File: src/rtl/data_bus_interconnect_if.sv
// Data-port bus bundle between the CPU master, the interconnect and its slaves.
// "slave" is the interconnect's view; "master" is the surrounding environment (CPU plus devices).
interface data_bus_interconnect_if #(
  parameter int NUM_SLAVES = 3,
  parameter int ADDR_WIDTH = 32,
  parameter int DATA_WIDTH = 32
);
  logic                             m_req;
  logic                             m_we;
  logic [ADDR_WIDTH-1:0]            m_addr;
  logic [DATA_WIDTH-1:0]            m_wdata;
  logic [DATA_WIDTH/8-1:0]          m_wstrb;
  logic                             m_ready;
  logic                             m_rvalid;
  logic [DATA_WIDTH-1:0]            m_rdata;
  logic                             m_err;
  logic [ADDR_WIDTH-1:0]            err_addr;
  logic [NUM_SLAVES-1:0]            s_req;
  logic                             s_we;
  logic [ADDR_WIDTH-1:0]            s_addr;
  logic [DATA_WIDTH-1:0]            s_wdata;
  logic [DATA_WIDTH/8-1:0]          s_wstrb;
  logic [NUM_SLAVES-1:0]            s_ack;
  logic [NUM_SLAVES*DATA_WIDTH-1:0] s_rdata;

  modport slave (
    input  m_req, m_we, m_addr, m_wdata, m_wstrb, s_ack, s_rdata,
    output m_ready, m_rvalid, m_rdata, m_err, err_addr,
           s_req, s_we, s_addr, s_wdata, s_wstrb
  );

  modport master (
    output m_req, m_we, m_addr, m_wdata, m_wstrb, s_ack, s_rdata,
    input  m_ready, m_rvalid, m_rdata, m_err, err_addr,
           s_req, s_we, s_addr, s_wdata, s_wstrb
  );
endinterface

File: src/rtl/data_bus_interconnect.sv
// Routes one CPU data-port master to NUM_SLAVES address-decoded slaves with a registered
// request/ack handshake, byte strobes, unmapped-address errors and a per-transaction timeout.
module data_bus_interconnect #(
  parameter int                               NUM_SLAVES     = 3,
  parameter int                               ADDR_WIDTH     = 32,
  parameter int                               DATA_WIDTH     = 32,
  parameter logic [NUM_SLAVES*ADDR_WIDTH-1:0] SLAVE_BASE     = {32'h9000_0000, 32'h8000_0000, 32'h0000_0000},
  parameter logic [NUM_SLAVES*ADDR_WIDTH-1:0] SLAVE_MASK     = {3{32'hFFFF_FF00}},
  parameter int                               TIMEOUT_CYCLES = 16
) (
  input logic                    clk,
  input logic                    rst,
  data_bus_interconnect_if.slave bus
);

  localparam int STRB_W = DATA_WIDTH / 8;
  localparam int IDX_W  = (NUM_SLAVES > 1) ? $clog2(NUM_SLAVES) : 1;
  localparam int CNT_W  = $clog2(TIMEOUT_CYCLES + 1);

  typedef enum logic [1:0] {IDLE, BUSY, RESP, RESP_ERR} state_t;

  state_t                state_q, state_d;
  logic [CNT_W-1:0]      cnt_q, cnt_d;
  logic [IDX_W-1:0]      idx_q, dec_idx;
  logic                  dec_hit;
  logic                  accept, sel_ack, timeout;
  logic                  s_we_q;
  logic [ADDR_WIDTH-1:0] s_addr_q, err_addr_q;
  logic [DATA_WIDTH-1:0] s_wdata_q, rdata_q;
  logic [STRB_W-1:0]     s_wstrb_q;

  // Walk from the top index down so the lowest matching slave is the one left selected.
  always_comb begin
    dec_hit = 1'b0;
    dec_idx = '0;
    for (int i = NUM_SLAVES - 1; i >= 0; i--) begin
      if ((bus.m_addr & SLAVE_MASK[i*ADDR_WIDTH +: ADDR_WIDTH]) == SLAVE_BASE[i*ADDR_WIDTH +: ADDR_WIDTH]) begin
        dec_hit = 1'b1;
        dec_idx = IDX_W'(i);
      end
    end
  end

  assign accept  = (state_q == IDLE) && bus.m_req;
  assign sel_ack = bus.s_ack[idx_q];
  // The counter is 0 in the first BUSY cycle, so TIMEOUT_CYCLES-1 marks the last cycle s_req is held.
  assign timeout = (cnt_q == CNT_W'(TIMEOUT_CYCLES - 1));

  // NOTE: every always_comb output gets a default first so no path leaves it unassigned (no latch).
  always_comb begin
    state_d = state_q;
    cnt_d   = cnt_q;
    unique case (state_q)
      IDLE: begin
        cnt_d = '0;
        if (bus.m_req) state_d = dec_hit ? BUSY : RESP_ERR;
      end
      BUSY: begin
        if (sel_ack)      state_d = RESP;
        else if (timeout) state_d = RESP_ERR;
        else              cnt_d   = cnt_q + CNT_W'(1);
      end
      RESP, RESP_ERR: state_d = IDLE;
      default:        state_d = IDLE;
    endcase
  end

  // NOTE: sequential state uses non-blocking assignments so every register samples pre-edge values.
  always_ff @(posedge clk) begin
    if (rst) begin
      state_q    <= IDLE;
      cnt_q      <= '0;
      idx_q      <= '0;
      s_we_q     <= 1'b0;
      s_addr_q   <= '0;
      s_wdata_q  <= '0;
      s_wstrb_q  <= '0;
      rdata_q    <= '0;
      err_addr_q <= '0;
    end else begin
      state_q <= state_d;
      cnt_q   <= cnt_d;
      if (accept && dec_hit) begin
        idx_q     <= dec_idx;
        s_we_q    <= bus.m_we;
        s_addr_q  <= bus.m_addr;
        s_wdata_q <= bus.m_wdata;
        s_wstrb_q <= bus.m_wstrb;
      end
      if (state_q == BUSY && sel_ack)
        rdata_q <= s_we_q ? '0 : bus.s_rdata[idx_q*DATA_WIDTH +: DATA_WIDTH];
      if (accept && !dec_hit)
        err_addr_q <= bus.m_addr;
      else if (state_q == BUSY && !sel_ack && timeout)
        err_addr_q <= s_addr_q;
    end
  end

  assign bus.m_ready  = (state_q == IDLE);
  assign bus.m_rvalid = (state_q == RESP) || (state_q == RESP_ERR);
  assign bus.m_err    = (state_q == RESP_ERR);
  assign bus.m_rdata  = (state_q == RESP) ? rdata_q : '0;
  assign bus.err_addr = err_addr_q;
  assign bus.s_req    = (state_q == BUSY) ? (NUM_SLAVES'(1) << idx_q) : '0;
  assign bus.s_we     = s_we_q;
  assign bus.s_addr   = s_addr_q;
  assign bus.s_wdata  = s_wdata_q;
  assign bus.s_wstrb  = s_wstrb_q;

endmodule
File: src/flat_wrapper.sv
// flat-port wrapper written by rule: the top's interface ports become plain ports
module data_bus_interconnect_flat 
#(
  parameter int                               NUM_SLAVES     = 3,
  parameter int                               ADDR_WIDTH     = 32,
  parameter int                               DATA_WIDTH     = 32,
  parameter logic [NUM_SLAVES*ADDR_WIDTH-1:0] SLAVE_BASE     = {32'h9000_0000, 32'h8000_0000, 32'h0000_0000},
  parameter logic [NUM_SLAVES*ADDR_WIDTH-1:0] SLAVE_MASK     = {3{32'hFFFF_FF00}},
  parameter int                               TIMEOUT_CYCLES = 16
)
  (clk, rst, bus_m_req, bus_m_we, bus_m_addr, bus_m_wdata, bus_m_wstrb, bus_s_ack, bus_s_rdata, bus_m_ready, bus_m_rvalid, bus_m_rdata, bus_m_err, bus_err_addr, bus_s_req, bus_s_we, bus_s_addr, bus_s_wdata, bus_s_wstrb);
  data_bus_interconnect_if #(.NUM_SLAVES(NUM_SLAVES), .ADDR_WIDTH(ADDR_WIDTH), .DATA_WIDTH(DATA_WIDTH)) bus_i ();
  input logic clk;
  input logic rst;
  input wire logic [$bits(bus_i.m_req)-1:0] bus_m_req;
  input wire logic [$bits(bus_i.m_we)-1:0] bus_m_we;
  input wire logic [$bits(bus_i.m_addr)-1:0] bus_m_addr;
  input wire logic [$bits(bus_i.m_wdata)-1:0] bus_m_wdata;
  input wire logic [$bits(bus_i.m_wstrb)-1:0] bus_m_wstrb;
  input wire logic [$bits(bus_i.s_ack)-1:0] bus_s_ack;
  input wire logic [$bits(bus_i.s_rdata)-1:0] bus_s_rdata;
  output wire logic [$bits(bus_i.m_ready)-1:0] bus_m_ready;
  output wire logic [$bits(bus_i.m_rvalid)-1:0] bus_m_rvalid;
  output wire logic [$bits(bus_i.m_rdata)-1:0] bus_m_rdata;
  output wire logic [$bits(bus_i.m_err)-1:0] bus_m_err;
  output wire logic [$bits(bus_i.err_addr)-1:0] bus_err_addr;
  output wire logic [$bits(bus_i.s_req)-1:0] bus_s_req;
  output wire logic [$bits(bus_i.s_we)-1:0] bus_s_we;
  output wire logic [$bits(bus_i.s_addr)-1:0] bus_s_addr;
  output wire logic [$bits(bus_i.s_wdata)-1:0] bus_s_wdata;
  output wire logic [$bits(bus_i.s_wstrb)-1:0] bus_s_wstrb;
  assign bus_i.m_req = bus_m_req;
  assign bus_i.m_we = bus_m_we;
  assign bus_i.m_addr = bus_m_addr;
  assign bus_i.m_wdata = bus_m_wdata;
  assign bus_i.m_wstrb = bus_m_wstrb;
  assign bus_i.s_ack = bus_s_ack;
  assign bus_i.s_rdata = bus_s_rdata;
  assign bus_m_ready = bus_i.m_ready;
  assign bus_m_rvalid = bus_i.m_rvalid;
  assign bus_m_rdata = bus_i.m_rdata;
  assign bus_m_err = bus_i.m_err;
  assign bus_err_addr = bus_i.err_addr;
  assign bus_s_req = bus_i.s_req;
  assign bus_s_we = bus_i.s_we;
  assign bus_s_addr = bus_i.s_addr;
  assign bus_s_wdata = bus_i.s_wdata;
  assign bus_s_wstrb = bus_i.s_wstrb;
  data_bus_interconnect #(.NUM_SLAVES(NUM_SLAVES), .ADDR_WIDTH(ADDR_WIDTH), .DATA_WIDTH(DATA_WIDTH), .SLAVE_BASE(SLAVE_BASE), .SLAVE_MASK(SLAVE_MASK), .TIMEOUT_CYCLES(TIMEOUT_CYCLES)) u_core (.clk(clk), .rst(rst), .bus(bus_i));
endmodule
File: config.mk
export PLATFORM = asap7
export DESIGN_NAME = data_bus_interconnect_flat
export DESIGN_NICKNAME = d
export VERILOG_FILES = /design/src/rtl/data_bus_interconnect_if.sv /design/src/rtl/data_bus_interconnect.sv /design/src/flat_wrapper.sv
export SDC_FILE = /design/constraint.sdc
export NUM_CORES = 1
export LEC_CHECK = 0
export BUFFER_PORTS_ARGS = -buffer_cell BUFx3_ASAP7_75t_R
export CAP_MARGIN = 10
export CORE_MARGIN = 1.5
export CORE_UTILIZATION = 51
export CORNER = TC
export CTS_CLUSTER_SIZE = 25
export DETAILED_ROUTE_END_ITERATION = 10
export HOLD_SLACK_MARGIN = 5.0
export PLACE_DENSITY = 0.86
export SLEW_MARGIN = 20
export SYNTH_ARGS = -nofsm -noshare
export SYNTH_HDL_FRONTEND = slang
export SYNTH_SLANG_ARGS = --single-unit
File: constraint.sdc
# times in ps, capacitances in fF
create_clock -name clk -period 410 [get_ports clk]
set_input_delay 123 -clock clk [delete_from_list [all_inputs] [get_ports clk]]
set_output_delay 123 -clock clk [all_outputs]
set_load 0.5 [all_outputs]
==> results by group, run 1 <==
Logic synthesis
  – Cell Area, Synth: 106 sq um
  – Syn Nets: roughly 1100
  – Count of cell types in the netlist: 24
  – Area share of the largest cell type after synthesis: between 30% and 40%
  – Synth area leaders: DFFHQNx1, AO21x1, NAND2x1, OA211x2, NOR2x1
  – Syn. warnings: 1
  – Seq/Total Area, Yosys: between 30 and 40%
  – Syn avg cell area: around 0.12 sq um
  – Mapped Cells: between 800 and 900
  – #FFs+latches synth: about 140
  – Largest area contributor in the netlist: DFFHQNx1

Final layout
  – P&R area growth vs syn: 32.1%
  – Finished Layout Cells: roughly 1300
  – Commonest non-fill, non-tap cell in the layout: BUFx3
  – Nets: approximately 1300
  – Commonest cells after routing, fill and taps aside: BUFx3, DFFHQNx1, INVx1
  – Fin area: approximately 140 sq um
  – Diodes inserted: 0
  – Share of cells above drive strength 1: between 40% and 50%

Timing
  – RSZ-0062 raised after global routing: false
  – Period Utilization, post-route: between 90% and 100%
  – Peak Freq: 2480 MHz
  – Slew margin rel.: between 40 and 50%
  – Slew @ Worst Pin: about 190 ps
  – Hold_ws: around 63 ps
  – Max-slew violation count: 0
  – Final Hold Fails: 0
  – Final min period: 403 ps
  – Skew final: between 6 and 7 ps
  – Final setup viols: 0
  – Setup WS post-layout: about 6.9 ps

Pwr
  – Pleak: roughly 150 nW
  – Pwr dens: just over 7000 nW/um^2
  – Maximum vdd drop: 2940 uV

Clock network
  – Cts hold-fix bufs: 0
  – H-tree depth: 4
  – CTS clock-pin slew for the worst setup and hold paths: between 15 and 20 ps
  – CTS Buffer Depth: 2
  – Sink Count: about 140
  – Clock latency on the worst-skew pair: around 85 ps
  – CTS Root Cell: BUFx4
  – CTS tree: done
  – Num CTS Buffers: 17

Place
  – Cell Area, Placed: 134 sq um
  – Placement Setup Slack: -9.88 ps
  – Post-DP HPWL: approximately 2.2 mm
  – Placed cell count: 1262
  – Placer Congestion: about 0.56
  – PortBufs: 309

Routing
  – Vias: around 9000
  – DR WL/cell: approximately 2.2 um
  – Routed Antenna Nets: 0
  – Final wirelength: 2.87 mm
  – Initial DRT Pass Iterations: 4
  – DRC Markers: 0
  – Vias/cell: roughly 7
  – Initial DRC Count: about 230

Critical path
  – Worst r2r dst: u_core.bus.err_addr[23]$_SDFFE_PP0P_
  – Crit path max fanout: 32
  – WP data arrival: 280 ps
  – Startpoint types: flip-flop
  – WS Path Type: reg2out
  – R2R depth: 7
  – Setup slack, reg-to-reg: between 70 and 80 ps
  – Crit. End Element: output pin
  – RR Startpoint: u_core.state_q[0]$_SDFFE_PP0P_
  – Required time of the critical path: between 200 and 300 ps

GRT
  – GRT Total Usage: ~11%
  – Largest net degree at the start of global routing: 86
  – Remaining Overflow, GRT: 0
  – Vias in the first global route: 8311
  – Global-route wire length before repair: around 4.4 mm

Status
  – Outcome: completed

Floorplan
  – Chip height: between 15 and 20 um
  – IO Pins: 310
  – Num rows: 53
  – Die X: ~17 um
  – Initial core utilization: about half
  – Placeable Area: roughly 210 sq um
  – Full die area: roughly 300 sq um

Min path
  – Hold Crit Class: in2reg
  – Hold path depth: 3
  – Hold Path Origin: bus_m_addr[14]
  – Min-Delay Endpoint: u_core.bus.err_addr[14]$_SDFFE_PP0P_

Job
  – Max Cap Viol: 0
==> power by group <==
group | switching [W] | internal, W | total [W]
registers | 0.00000687 | 0.000425 | 0.000432
clock network | 0.000185 | 0.000259 | 0.000444
logic | 0.0000579 | 0.0000781 | 0.000136
total | 0.000250 | 0.000762 | 0.00101
==> synth_stat cells, drive strengths merged <==
| cell | number |
|---|---|
| AND2 | 42 |
| AND3 | 62 |
| AND4 | 1 |
| AO21 | 101 |
| AO22 | 33 |
| AO221 | 1 |
| AOI21 | 33 |
| AOI22 | 1 |
| BUF | 76 |
| DFFHQN | 142 |
| INV | 112 |
| NAND2 | 84 |
| NOR2 | 67 |
| NOR3 | 1 |
| OA21 | 39 |
| OA211 | 51 |
| OAI21 | 1 |
| OR2 | 2 |
| OR3 | 35 |
| OR4 | 7 |
| OR5 | 1 |
==> through the flow <==
step                TNS, ps  utilization (%)  total power [W]
detailed placement     -338             64.8         0.000581
global placement       -159             64.8         0.000580
CTS                       0             67.9          0.00101
finish                    0             68.0          0.00101
floorplan                 0                -         0.000523
global route              0             68.0          0.00103
==> state kept, by name, indices dropped and copies added (netlist names) <==
register,flops
u_core.bus.s_wdata,32
u_core.bus.s_addr,32
u_core.bus.err_addr,32
u_core.state_q,2
u_core.rdata_q,32
u_core.bus.s_we,1
u_core.idx_q,2
u_core.bus.s_wstrb,4
u_core.cnt_q,5
==> worst max-delay path, stage by stage (launching register included) <==
cell and delay (ps):
DFFHQNx1 72, NAND2x1 25, BUFx8 39, NOR2x1 20
BUFx3 23
==> logic make-up (layout without fill, tap and decap cells) <==
group / count (synthesis) / after routing / share of synthesized area, %
flops: 142 / 142 / 39.0
compound gates: 260 / 260 / 25.7
simple gates: 302 / 302 / 25.1
buf+inv: 188 / 487 / 10.2
==> per-layer routing <==
metal	GRT usage, %	wire, um	up-vias
M7	0	0	-
M6	0	0	0
M3	20.1	1240	703
M5	3.92	158	0
M2	24.4	1030	4591
M4	7.03	447	173
M1	-	-	3535
==> worst max-delay path by stage <==
stage | to | startpoint | cells past startpoint | slack (ps)
floorplan | u_core.idx_q[0]$_SDFFE_PP0P_ | bus_m_addr[23] | 8 | 23
global placement | u_core.bus.s_wdata[11]$_SDFFE_PP0P_ | bus_m_addr[23] | 8 | -7
detailed placement | u_core.bus.s_wdata[11]$_SDFFE_PP0P_ | bus_m_addr[23] | 8 | -10
CTS | bus_s_req[2] | u_core.idx_q[1]$_SDFFE_PP0P_ | 4 | 3
global route | bus_s_req[1] | u_core.state_q[0]$_SDFFE_PP0P_ | 4 | 0.2
finish | bus_m_rdata[20] | u_core.state_q[0]$_SDFFE_PP0P_ | 4 | 7
==> layout make-up <==
| cell class | count | area (sq um) |
|---|---|---|
| Fill cell | 1063 | 66.0 |
| Multi-Input combinational cell | 562 | 54.0 |
| Sequential cell | 142 | 41.4 |
| Timing Repair Buffer | 343 | 30.7 |
| Inverter | 112 | 4.91 |
| Clock buffer | 22 | 4.77 |
| Tap cell | 106 | 3.09 |
| Clock inverter | 10 | 1.47 |
==> what timing repair did <==
item                       4_1_cts  5_1_grt
setup endpoints to repair       27        1
pin swaps                        0        0
resized for setup                3        0
setup buffers                    1        2
No activity file was read; power rests on OpenSTA's default activity.
==> run 2, diff against run 1 <==
--- a/config.mk
+++ b/config.mk
@@ -14,6 +14,8 @@
 export DETAILED_ROUTE_END_ITERATION = 10
 export HOLD_SLACK_MARGIN = 5.0
 export PLACE_DENSITY = 0.86
+export RECOVER_POWER = 100
+export SKIP_CTS_REPAIR_TIMING = 1
 export SLEW_MARGIN = 20
 export SYNTH_ARGS = -nofsm -noshare
 export SYNTH_HDL_FRONTEND = slang
==> results by group, run 2 (synthesis gave the netlist of run 1 again) <==
Place
  – Placement Setup Slack: -9.88 ps
  – Cell Area, Placed: 134 sq um
  – Placer Congestion: 0.562
  – PortBufs: approximately 300
  – Post-DP HPWL: 2.18 mm
  – Placed cell count: around 1300

Clock network
  – Num CTS Buffers: 17
  – CTS Buffer Depth: 2
  – CTS Root Cell: BUFx4
  – CTS clock-pin slew for the worst setup and hold paths: 17 ps
  – Sink Count: 142
  – CTS tree: done
  – H-tree depth: 4
  – Clock latency on the worst-skew pair: ~85 ps

Critical path
  – WP data arrival: between 200 and 300 ps
  – Required time of the critical path: between 200 and 300 ps
  – Startpoint types: flip-flop
  – Crit. End Element: output pin
  – Worst r2r dst: u_core.rdata_q[8]$_SDFFE_PP0P_
  – Crit path max fanout: 32
  – RR Startpoint: u_core.idx_q[0]$_SDFFE_PP0P_
  – WS Path Type: reg2out
  – Setup slack, reg-to-reg: roughly 21 ps
  – R2R depth: 7

Job
  – Max Cap Viol: 0

Floorplan
  – Placeable Area: roughly 210 sq um
  – Chip height: about 17 um
  – Die X: ~17 um
  – Num rows: 53
  – IO Pins: 310
  – Full die area: 304 sq um
  – Initial core utilization: roughly half

Routing
  – Initial DRT Pass Iterations: 3
  – Vias: roughly 8900
  – Initial DRC Count: approximately 200
  – DRC Markers: 0
  – Vias/cell: just under 7
  – Routed Antenna Nets: 0
  – DR WL/cell: 2.21 um
  – Routed M3 length: roughly 1.2 mm
  – Final wirelength: about 2.9 mm
  – Top layer in use: M5
  – M2 Wirelength: between 1 and 1.5 mm
  – M4 wire length: approximately 460 um

Timing
  – Final min period: approximately 400 ps
  – Final Hold Fails: 0
  – Peak Freq: ~2500 MHz
  – Setup WS post-layout: about 10 ps
  – Period Utilization, post-route: ~100%
  – Skew final: 6.74 ps
  – Max-slew violation count: 0
  – Final setup viols: 0
  – Hold_ws: around 63 ps
  – Slew margin rel.: between 30% and 40%
  – Slew @ Worst Pin: between 150 and 200 ps

Pwr
  – Pleak: ~140 nW
  – Final Total Pwr: approximately 0.0010 W
  – Pwr dens: between 7000 and 8000 nW/um^2
  – Maximum vdd drop: approximately 3000 uV

Final layout
  – Commonest non-fill, non-tap cell in the layout: BUFx3
  – P&R area growth vs syn: 30.1%
  – Filler cell count: around 1100
  – Finished Layout Cells: approximately 1300
  – Share of cells above drive strength 1: between 40% and 50%
  – Diodes inserted: 0
  – Fin area: ~140 sq um
  – Commonest cells after routing, fill and taps aside: BUFx3, DFFHQNx1, BUFx2
  – Nets: approximately 1400

GRT
  – GRT Total Usage: ~11%
  – Vias in the first global route: 8300
  – Largest net degree at the start of global routing: between 80 and 90
  – Global-route wire length before repair: ~4.4 mm
  – Remaining Overflow, GRT: 0

Min path
  – Hold path depth: 2
  – Min-Delay Endpoint: u_core.bus.s_addr[30]$_SDFFE_PP0P_
  – Hold Path Origin: u_core.bus.s_addr[30]$_SDFFE_PP0P_
  – Hold Crit Class: reg2reg

Status
  – Outcome: completed
==> run 2: per-layer routing <==
| metal | GRT usage, % | vias to the layer above |
|---|---|---|
| M1 | - | 3539 |
| M2 | 24.4 | 4539 |
| M3 | 20.0 | 677 |
| M4 | 7.03 | 173 |
| M5 | 3.92 | 0 |
| M6 | 0 | 0 |
| M7 | 0 | - |
==> run 2: critical path: stages, from the launching register on <==
cell and delay, ps:
DFFHQNx1 67, INVx2 18, NAND2x1 16, BUFx10 35, NOR2x1 19, BUFx3 22
==> run 2: worst max path at each step <==
stage | startpoint | slack [ps] | depth (start not counted) | to
after CTS | u_core.idx_q[1]$_SDFFE_PP0P_ | -11 | 4 | bus_s_req[2]
after global placement | bus_m_addr[23] | -7 | 8 | u_core.bus.s_wdata[11]$_SDFFE_PP0P_
after global routing | u_core.state_q[0]$_SDFFE_PP0P_ | -0.4 | 4 | bus_s_req[1]
final | u_core.state_q[1]$_SDFFE_PP0P_ | 10 | 5 | bus_m_rdata[20]
after floorplan | bus_m_addr[23] | 23 | 8 | u_core.idx_q[0]$_SDFFE_PP0P_
after detailed placement | bus_m_addr[23] | -10 | 8 | u_core.bus.s_wdata[11]$_SDFFE_PP0P_
==> run 2: report_power, final <==
| part | switching (W) | internal, W |
|---|---|---|
| logic | 0.0000575 | 0.0000754 |
| registers | 0.00000707 | 0.000425 |
| clock network | 0.000184 | 0.000259 |
| total | 0.000249 | 0.000760 |
==> run 2: cell type report <==
| type | count | area (sq um) | share of cell area, % |
|---|---|---|---|
| Clock buffer | 22 | 4.77 | 3.45 |
| Sequential cell | 142 | 41.4 | 30.0 |
| Timing Repair Buffer | 345 | 28.6 | 20.7 |
| Clock inverter | 10 | 1.47 | 1.07 |
| Tap cell | 106 | 3.09 | 2.24 |
| Inverter | 112 | 4.93 | 3.57 |
| Multi-Input combinational cell | 562 | 54.0 | 39.1 |
==> run 2: per-stage QoR <==
stage / setup TNS (ps) / util [%]
global route: -0.440 / 67.0
floorplan: 0 / -
global placement: -159 / 64.8
detailed placement: -338 / 64.8
CTS: -108 / 67.9
finish: 0 / 67.0
==> run 3, diff against run 2 <==
--- a/config.mk
+++ b/config.mk
@@ -8,12 +8,12 @@
 export BUFFER_PORTS_ARGS = -buffer_cell BUFx3_ASAP7_75t_R
 export CAP_MARGIN = 10
 export CORE_MARGIN = 1.5
-export CORE_UTILIZATION = 51
+export CORE_UTILIZATION = 45
 export CORNER = TC
 export CTS_CLUSTER_SIZE = 25
 export DETAILED_ROUTE_END_ITERATION = 10
 export HOLD_SLACK_MARGIN = 5.0
-export PLACE_DENSITY = 0.86
+export PLACE_DENSITY = 0.81
 export RECOVER_POWER = 100
 export SKIP_CTS_REPAIR_TIMING = 1
 export SLEW_MARGIN = 20
==> constraint.sdc (replaced) <==
# times in ps, capacitances in fF
create_clock -name clk -period 330 [get_ports clk]
set_input_delay 99 -clock clk [delete_from_list [all_inputs] [get_ports clk]]
set_output_delay 99 -clock clk [all_outputs]
set_load 0.5 [all_outputs]
==> results by group, run 3 (synthesis gave the netlist of run 1 again) <==
Pwr
  – Register share of total power: ~42%
  – Maximum vdd drop: about 3400 uV
  – Pleak: ~150 nW
  – Clk pwr share: a little over two fifths
  – NetSw: approximately 0.00033 W
  – Comb power frac: around 14%
  – Final Total Pwr: 0.00127 W
  – Sw frac: around a quarter
  – Pwr dens: 8880 nW/um^2
  – Internal: between 0.0009 and 0.001 W

Timing
  – Peak Freq: around 2800 MHz
  – Final min period: approximately 350 ps
  – Slew margin rel.: between 40% and 50%
  – Final setup viols: 50
  – Slew @ Worst Pin: about 170 ps
  – Period Utilization, post-route: 107%
  – Final Hold Fails: 0
  – RSZ-0062 raised after global routing: true
  – Max-slew violation count: 0
  – Setup WS post-layout: -23.1 ps
  – Skew final: roughly 5.5 ps

GRT
  – M3 Usage GRT: between 10% and 20%
  – Remaining Overflow, GRT: 0
  – GRT Total Usage: around 10%
  – M4 usage: ~6.6%
  – Global-route wire length before repair: around 4.5 mm
  – Largest net degree at the start of global routing: 47
  – Vias in the first global route: 8399
  – Top Usage Layer GRT: M2
  – M2 Usage GRT: a little over a fifth

Final layout
  – Commonest cells after routing, fill and taps aside: BUFx3, DFFHQNx1, INVx1
  – Diodes inserted: 0
  – Commonest non-fill, non-tap cell in the layout: BUFx3
  – Share of cells above drive strength 1: 44.6%
  – P&R area growth vs syn: 34.4%
  – Nets: about 1400
  – Filler cell count: between 1000 and 1500

Status
  – Outcome: complete, but fails checks
  – Failing checks: setup timing

Critical path
  – Startpoint types: flip-flop
  – WS Path Type: reg2out
  – Required time of the critical path: ~230 ps
  – Worst path top cell family by delay: flip-flops
  – WP data arrival: approximately 250 ps
  – CP max stage cell: DFFHQNx1
  – Cells along the critical path: NAND2x2, BUFx4f, NOR2x1, BUFx3
  – CP peak stage delay: 71 ps
  – Crit. End Element: output pin
  – Crit path max fanout: 8
  – Buf/Inv on CP: 2

Place
  – Placer Congestion: around 0.55
  – Placement Setup Slack: -61.4 ps
  – PortBufs: around 310
  – Post-DP HPWL: around 2.2 mm

Floorplan
  – IO Pins: just over 300
  – Initial core utilization: between 40 and 50%
  – Chip height: between 15 and 20 um
  – Die X: about 18 um
  – Num rows: 56
  – Placeable Area: roughly 230 sq um
  – Full die area: 337 sq um

Min path
  – Hold Crit Class: in2reg

Clock network
  – CTS clock-pin slew for the worst setup and hold paths: 17 ps
  – CTS tree: done
  – Clock latency on the worst-skew pair: 84 ps
  – CTS Buffer Depth: 2
  – Sink Count: ~140
  – CTS Root Cell: BUFx4
  – Num CTS Buffers: 17
  – H-tree depth: 4

Job
  – Max Cap Viol: 0

Routing
  – DR WL/cell: approximately 2.2 um
  – Initial DRC Count: roughly 200
  – Vias/cell: between 6 and 7
  – Final wirelength: roughly 3.0 mm
  – Vias: 9056
  – DRC Markers: 0
  – Initial DRT Pass Iterations: 4
  – Routed Antenna Nets: 0
-- run 3: cell count changes in the layout (fill, tap and decap cells not counted), moves of 2 or more --
cell	previous run	this run
CKINVDCx5p33	1	4
BUFx2	127	106
AND2x4	0	2
INVx2	2	4
INVx1	110	108
AND2x2	42	40
BUFx3	215	251
BUFx6f	2	11
-- run 3: area by class of cell --
class	instances	area, sq um	area share (%)
Multi-Input combinational cell	562	54.2	37.9
Sequential cell	142	41.4	29.0
Timing Repair Buffer	373	32.2	22.5
Inverter	112	4.96	3.47
Clock buffer	20	4.45	3.11
Tap cell	112	3.27	2.29
Clock inverter	12	2.36	1.65
-- run 3: routing by layer --
layer	routed length, um	share of wire [%]
M7	0	0
M6	0	0
M5	176	6.0
M4	454	15
M3	1290	44
M2	1030	35
-- run 3: worst reg2reg max path, stage by stage, from the launching register on --
cell	delay [ps]
DFFHQNx1	72
BUFx3	31
AND2x4	22
NAND2x1	11
OR3x1	42
BUFx3	60
NAND2x1	39
OA211x2	30
-- run 3: metrics by stage --
step	TNS [ps]	util, %	hold slack (ps)	cells	area [sq um]
floorplan	-1299	-	60.8	892	107
global placement	-4624	58.7	63.2	1291	136
detailed placement	-4817	58.7	63.7	1291	136
CTS	-1929	61.7	36.1	1323	143
global route	-1206	61.6	33.6	1333	143
finish	-752	61.6	39.2	1333	143
-- run 3: worst paths after layout --
check                                          from  cells after the start                                   to  slack (ps)
setup reg to reg     u_core.state_q[0]$_SDFFE_PP0P_                      7  u_core.bus.s_wdata[29]$_SDFFE_PP0P_          11
hold / removal                        bus_m_addr[3]                      3  u_core.bus.err_addr[3]$_SDFFE_PP0P_          39
hold reg to reg   u_core.bus.s_addr[9]$_SDFFE_PP0P_                      2    u_core.bus.s_addr[9]$_SDFFE_PP0P_          63
setup / recovery     u_core.state_q[0]$_SDFFE_PP0P_                      4                       bus_m_rdata[3]         -23
-- run 3: power by group through the flow --
| stage | Combinational [W] | Sequential, W | Clock [W] |
|---|---|---|---|
| floorplan | 0.000102 | 0.000552 | 0 |
| global placement | 0.000177 | 0.000554 | 0 |
| detailed placement | 0.000178 | 0.000554 | 0 |
| CTS | 0.000179 | 0.000537 | 0.000551 |
| global route | 0.000190 | 0.000536 | 0.000568 |
| finish | 0.000182 | 0.000536 | 0.000551 |
